[src/rtl/fwft_sync_fifo.sv]
// Single-clock first-word-fall-through FIFO: the oldest word is always on dout,
// and rd_en acknowledges (pops) it. Occupancy is exported for flow control.
module fwft_sync_fifo #(
    parameter int unsigned WIDTH      = 32,
    parameter int unsigned DEPTH_LOG2 = 4
) (
    input  logic                  clk,
    input  logic                  rst,
    input  logic                  wr_en,
    input  logic [WIDTH-1:0]      din,
    output logic                  full,
    input  logic                  rd_en,
    output logic [WIDTH-1:0]      dout,
    output logic                  empty,
    output logic [DEPTH_LOG2:0]   data_count
);

    localparam int unsigned DEPTH = 1 << DEPTH_LOG2;
    localparam int unsigned CNT_W = DEPTH_LOG2 + 1;

    logic [WIDTH-1:0]      mem [DEPTH];
    logic [DEPTH_LOG2-1:0] wp;
    logic [DEPTH_LOG2-1:0] rp;
    logic [CNT_W-1:0]      count;
    logic                  wr_ok;
    logic                  rd_ok;

    // Acceptance is decided from the pre-edge flags, so full+rd and empty+wr resolve cleanly.
    assign wr_ok = wr_en && !full;
    assign rd_ok = rd_en && !empty;

    // Pointer and occupancy state; reset discards stored data but leaves memory untouched.
    always_ff @(posedge clk) begin
        if (rst) begin
            wp    <= '0;
            rp    <= '0;
            count <= '0;
        end else begin
            if (wr_ok) begin
                wp <= wp + DEPTH_LOG2'(1);
            end
            if (rd_ok) begin
                rp <= rp + DEPTH_LOG2'(1);
            end
            if (wr_ok && !rd_ok) begin
                count <= count + CNT_W'(1);
            end else if (rd_ok && !wr_ok) begin
                count <= count - CNT_W'(1);
            end
        end
    end

    always_ff @(posedge clk) begin
        if (!rst && wr_ok) begin
            mem[wp] <= din;
        end
    end

    // Flags and data all come straight from registered state; no input-to-output paths.
    assign empty      = (count == '0);
    assign full       = (count == CNT_W'(DEPTH));
    assign data_count = count;
    assign dout       = empty ? '0 : mem[rp];

endmodule

[config.mk]
export PLATFORM = ihp-sg13g2
export DESIGN_NAME = fwft_sync_fifo
export DESIGN_NICKNAME = d
export VERILOG_FILES = /design/src/rtl/fwft_sync_fifo.sv
export SDC_FILE = /design/constraint.sdc
export NUM_CORES = 1
export LEC_CHECK = 0
export BUFFER_PORTS_ARGS = -buffer_cell sg13g2_buf_2
export CORE_MARGIN = 24
export CORE_UTILIZATION = 45
export DETAILED_ROUTE_END_ITERATION = 16
export PLACE_DENSITY = 0.65
export SLEW_MARGIN = 20
export SYNTH_ARGS = -nofsm -noshare
export SYNTH_HDL_FRONTEND = slang
export SYNTH_SLANG_ARGS = --single-unit
[constraint.sdc]
create_clock -name clk -period 1.3 [get_ports clk]
set_input_delay 0.065 -clock clk [delete_from_list [all_inputs] [get_ports clk]]
set_output_delay 0.065 -clock clk [all_outputs]
set_load 0.02 [all_outputs]
==> summary.md <==
| Metric | Value |
|---|---|
| Result of the run | `finished with violations` |
| Failing checks | `max-fanout violations, negative setup slack` |
| Clk sinks | `around 530` |
| Setup TNS | `-20,210 ps` |
| Num CTS Buffers | `84` |
| Metal4 routed wirelength | `485 um` |
| Worst EP required | `approximately 1200 ps` |
| Reg2Reg Setup Slack | `-110 ps` |
| Warnings, synthesis | `1` |
| Data arrival, critical path | `roughly 1600 ps` |
| CTS tree | `done` |
| Fin cells | `between 2,000 and 3,000` |
| Fin. Hold Viols | `0` |
| Worst-margin pin slew | `299 ps` |
| Clock network fraction of design power | `0.349` |
| Final Skew | `12.4 ps` |
| Ordered cell list for the critical path | `buf_16 > buf_16 > buf_16 > buf_16 > mux4_1 > nand2b_1 > o21ai_1 > a221oi_1 > buf_2` |
| Final worst-path cycle share | `1.28` |
| Layout cell share with drive strength beyond 1 | `0.165` |
| Worst R2R Start | `data_count[3]` |
| Port bufs | `74` |
| Top cells by area, synth | `dfrbpq_1 56%, mux2_1 22%, mux4_1 11%` |
| Combinational fraction of design power | `0.125` |
| Internal Power | `about 38 mW` |
| Clock tree root driver cell | `buf_16` |
| Dpl cells | `2,317` |
| Clock-pin slew on the worst setup and hold paths | `20 ps` |
| Slew Viols, Final | `0` |
| Post-route setup slack | `-358 ps` |
| Final Util | `0.590` |
| CP top delay family | `buffers and inverters` |
| Placer congestion estimate | `0.476` |
| Syn avg cell area | `28.5 um^2` |
| Worst R2R End | `mem[10][6]` |
| Dpl cell area | `51,500 um^2` |
| Net Sw Power | `7.88 mW` |
| # Taps | `0` |
| Buf/Inv on CP | `5` |
| Ant diodes | `0` |
| Most frequent CP cell | `buf_16` |
| Final Hold Slack | `about 67 ps` |
| Seq pwr share | `0.527` |
| Core Area | `102,000 um^2` |
| Critical Setup Path Class | `register to output port` |
| DR WL Metal3 | `approximately 38 mm` |
| DP HPWL | `60.8 mm` |
| RSZ-0062 raised after global routing | `true` |
| Peak VDD IR | `17,400 uV` |
| Yosys top cell area share | `0.558` |
| Clk buf depth | `3` |
| Hold Path Depth | `3` |
| Max Fclk | `~600 MHz` |
| Sw Share | `0.171` |
| Initial antenna violation count | `0` |
| Die Area | `136,000 um^2` |
| ANT nets after route | `0` |
| Synth Register Bits | `529` |
| Area leader, netlist | `dfrbpq_1` |
| Slew margin rel. | `0.881` |
| Routed WL | `around 85 mm` |
| Drt pass-1 iters | `4` |
| Worst hold path endpoint | `data_count[0]` |
| Worst skew pair latency | `340 ps` |
| Worst reg-to-reg path cell count | `8` |
| Congestion Overflow GR | `0` |
| # H-tree levels | `4` |
| Metal2 WL | `46.4 mm` |
| Hold/Removal Path Class | `input pin to register` |
| Final setup viols | `between 300 and 400` |
| Detailed-route via count | `14,898` |
| DR iter-0 viols | `561` |
| Nets | `2,555` |
| Wire per inst | `33.5 um` |
| Total Power | `46.2 mW` |
| Chip Width | `369 um` |
| Final min period | `1660 ps` |
| CP Launch Type | `register` |
| GRT Overall Usage | `0.0795` |
| Die height | `369 um` |
| Max incr delay on CP | `230 ps` |
| Initial Util | `0.455` |
| Critical path peak fanout | `7` |
| Pin count of the biggest net entering global routing | `17` |
| Pwr/cell area | `768 nW/um^2` |
| Seq/Total Area, Yosys | `0.558` |
| Num ports | `75` |
| Pre-CTS WS | `-130 ps` |
| MaxCap Viol Count | `0` |
| Leak | `3180 nW` |
| Max-fanout violation count | `1` |
| Row cnt | `84` |
| Design area | `60,100 um^2` |
| Mapped Area | `46,400 um^2` |
| Layout area overhead | `29.5%` |
| Remaining DRCs | `0` |
| Post-synthesis cell count | `~1,600` |
| First-pass GRT wire length | `125 mm` |
| Vias/cell | `between 5 and 6` |
| Vias in the first global route | `16,301` |
| Cell variety after synth | `33` |
| Hold_sp | `rd_en` |
| Worst path slowest cell | `dfrbpq_2` |
| Setup crit end kind | `output port` |
## cell type report
type                       instances  area, um^2
clock buffer                      98        4450
tie                              529        3840
multi-input combinational        889       17000
sequential                       529       25900
timing repair buffer             479        8820
inverter                           7        39.9
fill                            4724       41800
clock inverter                     1        5.44
## per-layer routing
layer   share of wire  track usage
Metal2           0.55        0.192
Metal4         0.0057     0.000524
Metal3           0.45        0.132
Metal5              0            0
## cell usage in the layout (no fill, tap or decap), types with 4 or more instances in the layout
cell type        n
mux4_1         128
o21ai_1         39
buf_16         188
nor2b_1          5
nor2_2          12
nor2_1          37
buf_2          105
dfrbpq_2         7
buf_4           15
mux2_1         551
xnor2_1          4
nand3_1          9
tiehi          529
nand4_1         10
dlygate4sd3_1   32
dfrbpq_1       522
nand2b_1        33
a21oi_1          7
a221oi_1        32
buf_1          156
buf_8           81
inv_1            7
## what timing repair did
action	4_1_cts	5_1_grt
resized for setup	133	128
setup endpoints to repair	267	537
setup buffers	33	63
pin swaps	15	18
hold buffers	32	0
endpoints found under the hold margin	119	0
## synthesized netlist by cell type
library cell	number
a21o_1	1
a21oi_1	7
a21oi_2	1
a221oi_1	32
a22oi_1	2
and2_1	3
and3_1	1
and4_1	1
and4_2	1
buf_1	88
buf_16	33
buf_2	26
buf_4	22
buf_8	33
dfrbpq_1	529
inv_1	6
inv_2	1
mux2_1	551
mux4_1	128
nand2_1	4
nand2b_1	33
nand3_1	9
nand4_1	10
nor2_1	48
nor2_2	1
nor2b_1	6
nor3_2	1
nor4_2	3
o21ai_1	39
or3_1	2
or4_1	1
tiehi	1
xnor2_1	4
## worst max-delay path by stage
stage	startpoint	endpoint	slack, ps	cells after the start
after floorplan	data_count[3]	mem[9][10]	10	10
after global placement	register	dout[0]	-140	7
after detailed placement	register	dout[0]	-130	7
after CTS	register	dout[0]	-400	7
after global routing	register	dout[15]	-470	8
final	register	dout[5]	-360	9
## power groups by stage
stage	Sequential, mW	Combinational, mW	Clock, mW
after floorplan	24.3	3.70	0
after global placement	24.4	4.94	0
after detailed placement	24.5	4.97	0
after CTS	24.3	5.38	16.2
after global routing	24.4	6.17	16.8
final	24.3	5.76	16.1
## state kept, by name, indices dropped and copies added (netlist names), named ones only
name	count
rp	4
wp	4
data_count	5
mem	512
## cell families (layout without fill, tap and decap cells)
kind of cell              after synthesis  count (layout)  share of synthesized area
and+or+nand+nor                       124             124                     0.0242
DFF                                   529             529                      0.558
other                                   1             529                   0.000156
xor gates and xnor gates                4               4                    0.00125
muxes                                 679             679                      0.320
AOI/OAI and AO/OA                      82              82                     0.0200
buffers and inverters                 209             585                     0.0756
## worst min-delay path, cell delays in order
cell and delay [ps]:
buf_2 90, o21ai_1 90, mux2_1 130
No activity file was read; power rests on OpenSTA's default activity.
